$ cat config.mk
export PLATFORM = asap7
export DESIGN_NAME = uart_tx_arbiter
export DESIGN_NICKNAME = d
export VERILOG_FILES = /design/src/rtl/uart_arb_pkg.sv /design/src/rtl/uart_rr_pick.sv /design/src/rtl/uart_tx_arbiter.sv
export SDC_FILE = /design/constraint.sdc
export NUM_CORES = 1
export LEC_CHECK = 0
export BUFFER_PORTS_ARGS = -buffer_cell BUFx2_ASAP7_75t_R
export CAP_MARGIN = 40
export CELL_PAD_IN_SITES_DETAIL_PLACEMENT = 1
export CELL_PAD_IN_SITES_GLOBAL_PLACEMENT = 2
export CORE_MARGIN = 2
export CORE_UTILIZATION = 33
export CORNER = TC
export DETAILED_ROUTE_END_ITERATION = 16
export MAX_ROUTING_LAYER = M5
export PLACE_DENSITY_LB_ADDON = 0.08
export SYNTH_ARGS = -nofsm -noshare
export SYNTH_HDL_FRONTEND = slang
export SYNTH_HIERARCHICAL = 1
export SYNTH_MINIMUM_KEEP_SIZE = 0
export SYNTH_SLANG_ARGS = --single-unit
$ cat constraint.sdc
# times in ps, capacitances in fF
create_clock -name clk -period 310 [get_ports clk]
set_clock_uncertainty 15 [all_clocks]
set_input_delay 0 -clock clk [delete_from_list [all_inputs] [get_ports clk]]
set_output_delay 0 -clock clk [all_outputs]
set_load 10 [all_outputs]
$ cat src/rtl/uart_arb_pkg.sv
// rtl/uart_arb_pkg.sv - shared types and constants for the uart_tx arbiter
//
// Purpose : arbiter FSM state encoding, tag byte base value, requester limit.
// Ports   : none (package).
package uart_arb_pkg;

  typedef enum logic [2:0] {
    IDLE  = 3'd0,
    TAG   = 3'd1,
    LOAD  = 3'd2,
    GUARD = 3'd3,
    WAIT  = 3'd4
  } arb_state_t;

  // Tag byte is TAG_BASE | grant_index, so the index must fit in the low nibble.
  localparam logic [7:0] TAG_BASE = 8'hF0;
  localparam int         MAX_REQ  = 16;

endpackage

$ cat src/rtl/uart_rr_pick.sv
// rtl/uart_rr_pick.sv - combinational round-robin picker
//
// Purpose : choose the first asserted valid bit scanning upward from
//           last_i+1 (mod N_REQ), wrapping around to last_i itself.
// Ports   : valid_i  [N_REQ]  candidate requesters
//           last_i   [IW]     index granted most recently
//           onehot_o [N_REQ]  one-hot winner, 0 when none valid
//           idx_o    [IW]     binary winner index
//           any_o             at least one valid bit
module uart_rr_pick
  import uart_arb_pkg::*;
#(
  parameter int N_REQ = 2,
  parameter int IW    = (N_REQ > 1) ? $clog2(N_REQ) : 1
) (
  input  logic [N_REQ-1:0] valid_i,
  input  logic [IW-1:0]    last_i,
  output logic [N_REQ-1:0] onehot_o,
  output logic [IW-1:0]    idx_o,
  output logic             any_o
);

  int          c;
  logic [IW-1:0] ci;

  // Scan from the farthest candidate down to the nearest so the nearest
  // valid index after last_i is the final (winning) assignment.
  always_comb begin
    onehot_o = '0;
    idx_o    = '0;
    any_o    = 1'b0;
    c        = 0;
    ci       = '0;
    for (int k = N_REQ; k >= 1; k--) begin
      c  = (int'(last_i) + k) % N_REQ;
      ci = IW'(c);
      if (valid_i[ci]) begin
        onehot_o     = '0;
        onehot_o[ci] = 1'b1;
        idx_o        = ci;
        any_o        = 1'b1;
      end
    end
  end

endmodule

$ cat src/rtl/uart_tx_arbiter.sv
// rtl/uart_tx_arbiter.sv - round-robin arbiter sharing one uart_tx between byte streams
//
// Purpose : grants the serializer to one requester at a time, locked until the
//           packet's last byte or MAX_BURST bytes (0 = packet lock only), and
//           drives uart_tx data/start while honouring its busy flag.
// Macro   : UART_ARB_TAG_EN - when defined, each grant first sends the tag byte
//           8'hF0 | grant_index through the same start/guard/wait sequence.
// Ports   : clk, rstn            clock, synchronous active-low reset
//           req_data  [N_REQ][8] per-requester byte
//           req_valid [N_REQ]    byte available
//           req_last  [N_REQ]    byte ends packet
//           req_ready [N_REQ]    byte accepted when valid & ready
//           grant     [N_REQ]    one-hot owner, 0 when idle
//           tx_data   [8]        byte to uart_tx
//           tx_start             one-cycle start pulse to uart_tx
//           tx_busy              uart_tx busy (may rise a cycle after start)
//           arb_busy             arbiter not idle
module uart_tx_arbiter
  import uart_arb_pkg::*;
#(
  parameter int N_REQ     = 2,
  parameter int MAX_BURST = 16
) (
  input  logic                  clk,
  input  logic                  rstn,
  input  logic [N_REQ-1:0][7:0] req_data,
  input  logic [N_REQ-1:0]      req_valid,
  input  logic [N_REQ-1:0]      req_last,
  output logic [N_REQ-1:0]      req_ready,
  output logic [N_REQ-1:0]      grant,
  output logic [7:0]            tx_data,
  output logic                  tx_start,
  input  logic                  tx_busy,
  output logic                  arb_busy
);

  localparam int            IW        = (N_REQ > 1) ? $clog2(N_REQ) : 1;
  localparam int            BW        = (MAX_BURST > 0) ? $clog2(MAX_BURST + 1) : 1;
  localparam logic [BW-1:0] BURST_LIM = BW'(MAX_BURST);

  arb_state_t       state_q, state_d;
  logic [N_REQ-1:0] grant_q, grant_d;
  logic [IW-1:0]    gidx_q, gidx_d;
  logic [IW-1:0]    last_grant_q, last_grant_d;
  logic [BW-1:0]    beat_q, beat_d;
  logic             last_flag_q, last_flag_d;
  logic [7:0]       tx_data_q, tx_data_d;
  logic             tx_start_q, tx_start_d;

  logic [N_REQ-1:0] pick_onehot;
  logic [IW-1:0]    pick_idx;
  logic             pick_any;

  uart_rr_pick #(
    .N_REQ(N_REQ),
    .IW   (IW)
  ) u_pick (
    .valid_i (req_valid),
    .last_i  (last_grant_q),
    .onehot_o(pick_onehot),
    .idx_o   (pick_idx),
    .any_o   (pick_any)
  );

  logic accept;
  logic burst_hit;

  assign req_ready = (state_q == LOAD && !tx_busy) ? grant_q : '0;
  assign accept    = (state_q == LOAD) && !tx_busy && req_valid[gidx_q];
  assign burst_hit = (MAX_BURST != 0) && (beat_q == BURST_LIM);

  always_comb begin
    state_d      = state_q;
    grant_d      = grant_q;
    gidx_d       = gidx_q;
    last_grant_d = last_grant_q;
    beat_d       = beat_q;
    last_flag_d  = last_flag_q;
    tx_data_d    = tx_data_q;
    tx_start_d   = 1'b0;
    unique case (state_q)
      IDLE: begin
        if (pick_any) begin
          grant_d = pick_onehot;
          gidx_d  = pick_idx;
          beat_d  = '0;
`ifdef UART_ARB_TAG_EN
          state_d = TAG;
`else
          state_d = LOAD;
`endif
        end
      end
`ifdef UART_ARB_TAG_EN
      TAG: begin
        // Tag goes out like a data byte but never ends the grant or counts.
        if (!tx_busy) begin
          tx_data_d   = TAG_BASE | 8'(gidx_q);
          tx_start_d  = 1'b1;
          last_flag_d = 1'b0;
          state_d     = GUARD;
        end
      end
`endif
      LOAD: begin
        // Valid low keeps the grant: a packet is never split by a stall.
        if (accept) begin
          tx_data_d   = req_data[gidx_q];
          tx_start_d  = 1'b1;
          beat_d      = beat_q + BW'(1);
          last_flag_d = req_last[gidx_q];
          state_d     = GUARD;
        end
      end
      GUARD: begin
        // uart_tx may raise busy only now; ignore busy for this one cycle.
        state_d = WAIT;
      end
      WAIT: begin
        if (!tx_busy) begin
          if (last_flag_q || burst_hit) begin
            grant_d      = '0;
            last_grant_d = gidx_q;
            state_d      = IDLE;
          end else begin
            state_d = LOAD;
          end
        end
      end
      default: state_d = IDLE;
    endcase
  end

  always_ff @(posedge clk) begin
    if (!rstn) begin
      state_q      <= IDLE;
      grant_q      <= '0;
      gidx_q       <= '0;
      last_grant_q <= IW'(N_REQ - 1);
      beat_q       <= '0;
      last_flag_q  <= 1'b0;
      tx_data_q    <= '0;
      tx_start_q   <= 1'b0;
    end else begin
      state_q      <= state_d;
      grant_q      <= grant_d;
      gidx_q       <= gidx_d;
      last_grant_q <= last_grant_d;
      beat_q       <= beat_d;
      last_flag_q  <= last_flag_d;
      tx_data_q    <= tx_data_d;
      tx_start_q   <= tx_start_d;
    end
  end

  assign grant    = grant_q;
  assign tx_data  = tx_data_q;
  assign tx_start = tx_start_q;
  assign arb_busy = (state_q != IDLE);

endmodule

After elaboration in Yosys (flattened, before gate mapping)
Cells that the tools add are included.
{"block": "totals", "reg_bits": 22}
{"block": "op_classes", "muxes": 34, "reduce_logical": 17, "bitwise": 1, "n_lt_le_gt_ge": 5, "n_eq_ne": 8, "n_addsub": 3}
{"op": "$mux 8", "count": 2}
{"op": "$mux 1", "count": 15}
{"op": "$mux 2", "count": 7}
{"op": "$pmux 3 s4", "count": 1}
{"op": "$mux 5", "count": 2}
{"op": "$pmux 5 s2", "count": 1}
{"op": "$mux 3", "count": 3}
{"op": "$reduce_and 3->1", "count": 3}
{"op": "$ne 2x2->1 const B", "count": 4}
{"op": "$eq 3x2->1 const B", "count": 2}
{"op": "$lt 1x2->1 const B", "count": 3}
{"op": "$reduce_and 2->1", "count": 3}
{"op": "$add 5x1->5 const B", "count": 1}
{"op": "$eq 5x5->1 const B", "count": 1}
{"op": "$logic_and 1x1->1", "count": 4}
{"op": "$pmux 2 s2", "count": 1}
{"op": "$reduce_and 4->1", "count": 1}
{"op": "$reduce_bool 2->1", "count": 2}
{"op": "$eq 3x3->1 const B", "count": 1}
{"op": "$logic_not 3->1", "count": 1}
{"op": "$reduce_bool 3->1", "count": 1}
{"op": "$add 1x1->1 const B", "count": 2}
{"op": "$demux 1 s1", "count": 2}
{"op": "$ge 1x1->1 const B", "count": 2}
{"op": "3 further kinds", "count": 3}

Logic depth before layout (Yosys ltp)
Gate-level depths: netlist of the first run.
{"block": "logic_depth", "depth_word": 9, "mapped_depth": 7}

Modules after synthesis
The synthesis of the first run kept the hierarchy.
{"mod": "uart_tx_arbiter", "seq_area_each_um2": 6.415, "area_each_um2": 18.429, "n_inst": 1, "cells_each": 155}
{"mod": "uart_rr_pick", "seq_area_each_um2": 0.000, "area_each_um2": 0.467, "n_inst": 1, "cells_each": 5}

Worst setup path before layout of the first run
OpenSTA, ideal clock, no wires.
{"block": "synth_timing", "kind": "register to register", "from": "reg state_q[2]", "to": "reg tx_data_q[6], in the netlist tx_data[6]", "arrival_time_ps": 199.0, "stages_incl_launch_ff": 6, "required_time_ps": 274.9, "path_slack_ps": 75.9, "period_less_slack_ps": 234.1, "path_buffers": 1, "path_cell_list": "DFFHQNx1 AND2x4 AND2x4 NAND2x1 BUFx3 OA211x2"}
{"block": "synth_between", "elab_chain_cells": 4}
{"element": "start: declaration", "line": "uart_tx_arbiter.sv:41", "rtl": "arb_state_t state_q, state_d;"}
{"element": "start signal: assignment", "line": "uart_tx_arbiter.sv:145", "rtl": "state_q <= state_d;"}
{"element": "$eq 3x2->1 *", "line": "uart_tx_arbiter.sv:69, uart_tx_arbiter.sv:81"}
{"element": "$logic_and 1x1->1 (2 in a row)", "line": "uart_tx_arbiter.sv:69", "rtl": "assign accept = (state_q == LOAD) && !tx_busy && req_valid[gidx_q];"}
{"element": "$reduce_and 2->1 (no line) *"}
{"element": "end signal: assignment", "line": "uart_tx_arbiter.sv:151", "rtl": "tx_data_q <= tx_data_d;"}
{"element": "end: declaration", "line": "uart_tx_arbiter.sv:47", "rtl": "logic [7:0] tx_data_q, tx_data_d;"}
Every way passes the cells marked *; elsewhere a longest branch is shown, timed or not.
A chain may end at the register's enable or synchronous reset.

Final worst setup path of the first run
{"block": "layout_timing", "from": "reg gidx_q", "to": "reg last_flag_q"}
{"block": "layout_between", "elab_chain_cells": 4, "word_cells_on_any_way": 6, "classes_between": "4 x mux; 2 x reduce/logical"}
{"element": "start: declaration", "line": "uart_tx_arbiter.sv:43", "rtl": "logic [IW-1:0] gidx_q, gidx_d;"}
{"element": "start signal: assignment", "line": "uart_tx_arbiter.sv:147", "rtl": "gidx_q <= gidx_d;"}
{"element": "$mux 1 (not written as such) (2 in a row)", "line": "uart_tx_arbiter.sv:69"}
{"element": "$logic_and 1x1->1", "line": "uart_tx_arbiter.sv:69"}
{"element": "$reduce_and 2->1 (no line)"}
{"element": "end signal: assignment", "line": "uart_tx_arbiter.sv:150", "rtl": "last_flag_q <= last_flag_d;"}
{"element": "end: declaration", "line": "uart_tx_arbiter.sv:46", "rtl": "logic last_flag_q, last_flag_d;"}
Parallel ways exist; a longest one is shown, timed or not. The select of a mux whose other input is x is not followed.

==> results.cfg, run 1 <==
[clock_network]
tritoncts = done
post-cts-setup-buffer-count = 0
htree_num_levels = 1
clockBufferDepth = 2
clk_pin_slew_worst_paths_ps = 40
clock_sinks = 22
cts_root_buf = BUFx2
clock_latency_ps = 49
cts_made_buffers = 3

[yosys]
ys_top_cells_by_count = INVx1 (24), AO21x1 (23), DFFHQNx1 (22), AND2x2 (13), AND3x1 (13)
syn_nets = 183
avgSynthCellArea_um2 = 0.118
synth_most_common_cell = INVx1
netlist_area_um2 = 18.9
synth_warnings = 33
synth_top_area_share_pct = 34.0
ys_seq_elements = 22
synth_ff_type = DFFHQNx1
yosys-top-cells-area = DFFHQNx1 (34%), AO21x1 (11%), OA211x2 (6.8%)
yosysSeqAreaShare_pct = 34.0
syn_inst = 160
synth_cell_types = 27
async_reset_ff_share_pct = 0
synth_top_area_cell = DFFHQNx1

[critical_path]
endpoint_kind = register
critPathLaunch = gidx_q$_SDFFE_PN0P_
crit_chain = AND2x2 -> AO21x1 -> NAND2x1 -> OA211x2
worstReg2RegEnd = last_flag_q$_SDFFE_PN0P_
reg2reg_depth = 4
startpoint_type = register
reg2reg_slack_ps = 33
timing.critical_path.arrival_ps = 300
cp.required_ps = 333
worstPathMaxFanout = 12
r2r-start = gidx_q$_SDFFE_PN0P_
critPathKind = reg -> reg
cp-endpoint = last_flag_q$_SDFFE_PN0P_
critPathMaxStageDelay_ps = 78
cpMaxStageDelayCell = DFFHQNx1

[placed_design]
portBuffers = 36
place_congestion = 0.577
dp_hpwl_um = 372
dp.cells = 243
pre_cts_ws_ps = 34.6
place_area_um2 = 22.3

[global_routing]
grt_use_total_pct = 5.91
grt_pass1_wl_um = 782
grt_overflow_total = 0
grt_pass1_vias = 1719
grt_max_degree = 26

[finish]
finalInstanceArea_um2 = 25.3
final_nets = 253
stdcell_count = 283
antenna_cells = 0
areaGrowthSynthToFinish_pct = 33.8
drive_above_1_share_pct = 50.7

[floorplanning]
core_um2 = 54.7
die_area_um2 = 134
die_y_um = 11.6
fp.dieW_um = 11.6
fp-row-count = 27
start_util_pct = 34.5
num_io_pins = 37

[drt]
via_per_inst = 5.80
antenna_left = 0
vias = 1640
wl_per_cell_um = 1.74
first_pass_iters = 4
drtIter0Drc = 50
wl_um = 493
drc = 0

[power]
cellPowerDensity_nw_per_um2 = 8070
vdd_drop_max_v = 0.00171
p_leak_nw = 22.4

[sta]
finalMaxSlewViolations = 0
min_period_ps = 277
setup_viol = 0
worst_pin_slew_ps = 83.3
tns_ps = 0
setup_ws_ps = 33.0
hold_viol_final = 0
rsz0062_at_grt = false
finalCritPeriodShare_pct = 89.4
holdWs_ps = 1.16
slew_headroom_pct = 74.0
achievable-frequency_mhz = 3610

[outcome]
status = complete, no violations

[min_path]
min_delay_path_depth = 5
hold_path.class = in -> reg

[run]
maxCapViolCount = 0
-- worst max-delay path, delay by kind of cell (launching register included) --
kind,cells,cell delay [ps]
and+or+nand+nor,2,87
AOI/OAI and AO/OA,2,84
DFF,1,78
-- cell usage in the layout (no fill, tap or decap) --
master / instances
AND5x1: 1
BUFx4f: 1
AO21x1: 23
OAI22x1: 2
OR2x2: 2
INVx3: 1
AOI211x1: 2
AND3x1: 13
AND2x4: 2
OAI21x1: 1
INVx1: 24
BUFx3: 2
OR2x4: 1
OA211x2: 11
NOR2x1: 4
BUFx6f: 1
NAND2x1: 4
INVx2: 1
AND2x2: 13
OR3x1: 4
AND4x1: 7
BUFx2: 75
OA21x2: 6
AOI21x1: 3
AO221x1: 2
NOR3x1: 1
DFFHQNx1: 22
-- how the worst min path moves through the flow --
stage / to / slack, ps / start
4_1_cts: gidx_q$_SDFFE_PN0P_ / 2 / req_valid[1]
5_1_grt: gidx_q$_SDFFE_PN0P_ / 1 / req_valid[1]
6_report: gidx_q$_SDFFE_PN0P_ / 1 / req_valid[1]
3_5_place_dp: state_q[2]$_SDFFE_PN0P_ / 32 / tx_busy
2_1_floorplan: state_q[2]$_SDFFE_PN0P_ / 10 / tx_busy
3_3_place_gp: state_q[2]$_SDFFE_PN0P_ / 32 / tx_busy
-- routing by layer --
layer | vias up | part of all wire [%] | wire length, um | GRT usage (%)
M2 | 878 | 37 | 182 | 8.44
M5 | 0 | 4.9 | 24 | 1.64
M3 | 59 | 47 | 231 | 9.06
M1 | 685 | - | - | -
M6 | 0 | 0 | 0 | -
M4 | 18 | 11 | 56 | 3.04
M7 | - | 0 | 0 | -
-- sequential cells by signal (all words and copies together), names as in the netlist --
| register | count |
|---|---|
| grant | 2 |
| tx_data | 8 |
| last_flag_q | 1 |
| tx_start | 1 |
| last_grant_q | 1 |
| beat_q | 5 |
| state_q | 3 |
| gidx_q | 1 |
-- layout make-up --
type	count	area, um2
fillers	412	29.4
multi-input cells	102	10.2
flip-flops and latches	22	6.42
repair buffers	75	5.57
well taps	54	1.57
inverters	26	1.18
clock buffers	4	0.335
-- kinds of logic (layout without fill, tap and decap cells) --
family | after synthesis | after routing | synth area share, %
simple gates | 52 | 52 | 25.9
compound gates | 50 | 50 | 28.1
buf+inv | 36 | 105 | 12.0
flops | 22 | 22 | 34.0
-- repair_timing --
item | CTS | global route
hold buffers | 36 | 0
resized for setup | 0 | 0
hold endpoints to repair | 20 | 0
-- per-stage QoR --
step / total power [W] / util (%)
global placement: 0.000155 / 40.8
floorplan: 0.000146 / -
global route: 0.000211 / 46.2
detailed placement: 0.000156 / 40.8
CTS: 0.000205 / 46.2
finish: 0.000204 / 46.2
-- power by group --
part / switching [W] / internal [W] / total, W
clock network: 0.0000271 / 0.0000159 / 0.0000430
logic: 0.0000365 / 0.0000327 / 0.0000692
registers: 0.00000308 / 0.0000888 / 0.0000919
total: 0.0000666 / 0.000137 / 0.000204
Note: power is estimated with default switching activity, not from simulation.
==> inputs of run 2 (changes only) <==
Settings changed: CORE_ASPECT_RATIO from default to 1.2.
==> results.cfg, run 2 (synthesized netlist as in run 1, its figures left out) <==
[outcome]
status = complete, no violations

[placed_design]
portBuffers = 36
dp.cells = 249
dp_hpwl_um = 366
place_congestion = 0.557
pre_cts_ws_ps = 23.7

[drt]
wl_per_cell_um = 1.76
via_per_inst = 5.77
wl_um = 506
drc = 0
drtIter0Drc = 6
vias = 1661
antenna_left = 0
first_pass_iters = 4

[critical_path]
worstPathMaxFanout = 12
reg2reg_depth = 4
endpoint_kind = register
cp.required_ps = 332
critPathKind = reg -> reg
timing.critical_path.arrival_ps = 308
startpoint_type = register

[power]
p_total_w = 0.000196
switching_share_pct = 32.9
p_int_w = 0.000132
p_switching_w = 0.0000647
p_clk_share_pct = 17.9
cellPowerDensity_nw_per_um2 = 7750
pwr-share-seq_pct = 46.9
vdd_drop_max_v = 0.00167
combPwrFrac_pct = 35.3
p_leak_nw = 22.3

[floorplanning]
num_io_pins = 37
fp.dieW_um = 10.9
fp-row-count = 30
start_util_pct = 34.3
die_y_um = 12.3
die_area_um2 = 134
core_um2 = 55.1

[sta]
rsz0062_at_grt = false
hold_viol_final = 0
achievable-frequency_mhz = 3500
setup_ws_ps = 24.1
tns_ps = 0
setup_viol = 0
slew_headroom_pct = 71.3
finalMaxSlewViolations = 0
min_period_ps = 286
worst_pin_slew_ps = 91.7
finalCritPeriodShare_pct = 92.2

[finish]
largest_reg_flops = 8
final_common_cell = BUFx2
final_nets = 253
drive_above_1_share_pct = 50.4
areaGrowthSynthToFinish_pct = 34.1
stdcell_count = 288
post-route-util_pct = 46.0
antenna_cells = 0
layout_common_cells = BUFx2 (75), INVx1 (24), AO21x1 (23)

[clock_network]
clockBufferDepth = 2
cts_root_buf = BUFx2
cts_made_buffers = 3
clock_sinks = 22
htree_num_levels = 1
clock_latency_ps = 48
cts-resized-gates = 0
post-cts-setup-buffer-count = 0
holdBufCountCts = 36
tritoncts = done
clk_pin_slew_worst_paths_ps = 37

[min_path]
hold_path.class = in -> reg
min_delay_path_depth = 3

[global_routing]
grt_pass1_wl_um = 803
grt_max_degree = 28
grt_pass1_vias = 1787
grt_use_total_pct = 6.02
grt_overflow_total = 0

[run]
maxCapViolCount = 0
## run 2: power by group through the flow
stage / logic, W / registers, W / clock network, W
after floorplan: 0.0000510 / 0.0000950 / 0
after global placement: 0.0000595 / 0.0000958 / 0
after detailed placement: 0.0000597 / 0.0000959 / 0
after CTS: 0.0000693 / 0.0000921 / 0.0000356
after global routing: 0.0000726 / 0.0000924 / 0.0000381
final: 0.0000693 / 0.0000921 / 0.0000351
## run 2: layout make-up
cell class                      instances  area (um2)
Clock buffer                            3       0.219
Fill cell                             412        29.8
Inverter                               26        1.18
Multi-Input combinational cell        102        10.2
Sequential cell                        22        6.42
Tap cell                               60        1.75
Timing Repair Buffer                   75        5.57
## run 2: per-stage QoR
step           hold WS [ps]  instance area [um2]
2_1_floorplan          9.66                 18.9
3_3_place_gp           31.5                 22.5
3_5_place_dp           32.6                 22.5
4_1_cts              0.0407                 25.3
5_1_grt              0.0672                 25.3
6_report               1.88                 25.3
## run 2: path summary, 6_finish.rpt
| check | start | to | slack (ps) |
|---|---|---|---|
| worst max-delay path | gidx_q$_SDFFE_PN0P_ | tx_data[1]$_SDFFE_PN0P_ | 24 |
| worst min-delay path | rstn | state_q[0]$_SDFFE_PN0P_ | 2 |
| worst max register to register | gidx_q$_SDFFE_PN0P_ | tx_data[1]$_SDFFE_PN0P_ | 24 |
| worst min register to register | beat_q[2]$_SDFFE_PN0P_ | beat_q[2]$_SDFFE_PN0P_ | 51 |
## run 2: layer usage
metal	vias up	part of all wire [%]	wire length, um	track usage [%]
M2	879	35	177	8.07
M1	684	-	-	-
M7	-	0	0	-
M6	0	0	0	-
M3	67	52	261	10.6
M4	31	5.1	26	1.32
M5	0	7.9	40	2.31
## run 2: critical path, cell delays in order, from the launching register on
cell and delay, ps:
DFFHQNx1 79, AND2x2 34, AO21x1 44, NAND2x1 58, OA211x2 43
==> inputs of run 3 (changes only) <==
Settings changed: CORE_UTILIZATION 33 to 29.
Clock period 310 ps to 262 ps, I/O delays scaled along.
==> results.cfg, run 3 (synthesized netlist as in run 1, its figures left out) <==
[outcome]
status = complete, no violations

[min_path]
hold_path.class = in -> reg
min_from = req_valid[1]

[critical_path]
critPathKind = reg -> reg
timing.critical_path.arrival_ps = 289
worstPathMaxFanout = 6
endpoint_kind = register
critPathLaunch = state_q[1]$_SDFFE_PN0P_
cp.required_ps = 298
r2r-start = state_q[1]$_SDFFE_PN0P_
startpoint_type = register

[global_routing]
grt_pass1_wl_um = 796
grt_overflow_total = 0
grt_use_total_pct = 5.57
grt_pass1_vias = 1710
grt_max_degree = 26

[finish]
final_nets = 255
stdcell_count = 295
antenna_cells = 0
finalInstanceArea_um2 = 25.8
areaGrowthSynthToFinish_pct = 36.5
layout_common_cells = BUFx2 (76), INVx1 (24), AO21x1 (23)
drive_above_1_share_pct = 51.5
final_common_cell = BUFx2
nFillCells = 453
largest_reg_flops = 8

[drt]
wl_um = 505
drt-m2-wl_um = 185
wl_per_cell_um = 1.71
drtIter0Drc = 47
via_per_inst = 5.48
first_pass_iters = 3
drc = 0
antenna_left = 0
vias = 1618
wl_m4_um = 37
wl_m3_um = 250

[placed_design]
portBuffers = 36
dp.cells = 254
place_area_um2 = 22.7
place_congestion = 0.548
dp_hpwl_um = 370

[sta]
hold_viol_final = 0
finalMaxSlewViolations = 0
worst_pin_slew_ps = 81.9
min_period_ps = 253
achievable-frequency_mhz = 3950
slew_headroom_pct = 74.4
setup_viol = 0
rsz0062_at_grt = false
finalCritPeriodShare_pct = 96.6

[power]
combPwrFrac_pct = 34.3
p_switching_w = 0.0000802
p_clk_share_pct = 21.2
pwr-share-seq_pct = 44.5
p_leak_nw = 22.8
cellPowerDensity_nw_per_um2 = 9430
p_int_w = 0.000163
vdd_drop_max_v = 0.00174
switching_share_pct = 33.0

[clock_network]
tritoncts = done
clock_sinks = 22
cts_root_buf = BUFx2
clock_latency_ps = 50
clockBufferDepth = 2
cts_made_buffers = 3
clk_pin_slew_worst_paths_ps = 42
htree_num_levels = 1

[floorplanning]
start_util_pct = 30.0
num_io_pins = 37
core_um2 = 63.0
die_y_um = 12.8
fp-row-count = 32
die_area_um2 = 146
fp.dieW_um = 11.4

[run]
maxCapViolCount = 0
[run 3: cell count changes in the layout (fill, tap and decap cells not counted), sizes merged]
cell  change
BUF       +3
[run 3: stage by stage]
step | setup WS (ps) | TNS, ps | utilization, % | hold slack (ps) | total power, W
2_1_floorplan | 27.9 | 0 | - | 9.66 | 0.000173
3_3_place_gp | -1.10 | -5.89 | 36.0 | 32.4 | 0.000184
3_5_place_dp | -11.0 | -104 | 36.0 | 31.3 | 0.000184
4_1_cts | 8.30 | 0 | 40.9 | 0.723 | 0.000245
5_1_grt | 0.893 | 0 | 40.9 | 1.51 | 0.000251
6_report | 8.81 | 0 | 40.9 | 1.09 | 0.000243
[run 3: layout make-up]
| class | instances | area, um2 | area share, % |
|---|---|---|---|
| Clock buffer | 4 | 0.335 | 1.30 |
| Tap cell | 64 | 1.87 | 7.24 |
| Inverter | 26 | 1.18 | 4.58 |
| Multi-Input combinational cell | 102 | 10.3 | 39.8 |
| Timing Repair Buffer | 77 | 5.73 | 22.2 |
| Sequential cell | 22 | 6.42 | 24.9 |
[run 3: repair_timing]
| action | 4_1_cts | 5_1_grt |
|---|---|---|
| endpoints found under the setup margin | 11 | 0 |
| hold buffers | 37 | 0 |
| setup buffers | 0 | 0 |
| gates resized for setup | 1 | 0 |
| endpoints found under the hold margin | 20 | 0 |
[run 3: power groups by stage]
stage | clock (W) | sequential (W) | combinational (W)
2_1_floorplan | 0 | 0.000112 | 0.0000604
3_3_place_gp | 0 | 0.000113 | 0.0000712
3_5_place_dp | 0 | 0.000113 | 0.0000715
4_1_cts | 0.0000524 | 0.000108 | 0.0000840
5_1_grt | 0.0000548 | 0.000109 | 0.0000872
6_report | 0.0000516 | 0.000108 | 0.0000834
[run 3: worst paths after layout]
kind | endpoint | slack (ps) | cells after the start
setup / recovery | gidx_q$_SDFFE_PN0P_ | 9 | 4
hold / removal | grant[0]$_SDFFE_PN0P_ | 1 | 6
setup reg to reg | gidx_q$_SDFFE_PN0P_ | 9 | 4
hold reg to reg | beat_q[2]$_SDFFE_PN0P_ | 49 | 1
[run 3: critical path, cell delays in order, from the launching register on]
cell	delay, ps
DFFHQNx1	81
AND4x1	60
INVx1	36
OA211x2	42
BUFx2	20
[run 3: routing by layer]
layer | vias to the layer above | GRT usage, % | part of all wire, %
M7 | - | - | 0
M6 | 0 | - | 0
M5 | 0 | 1.87 | 6.3
M4 | 24 | 1.66 | 7.3
M3 | 62 | 9.05 | 50
M2 | 843 | 8.15 | 37
M1 | 689 | - | -
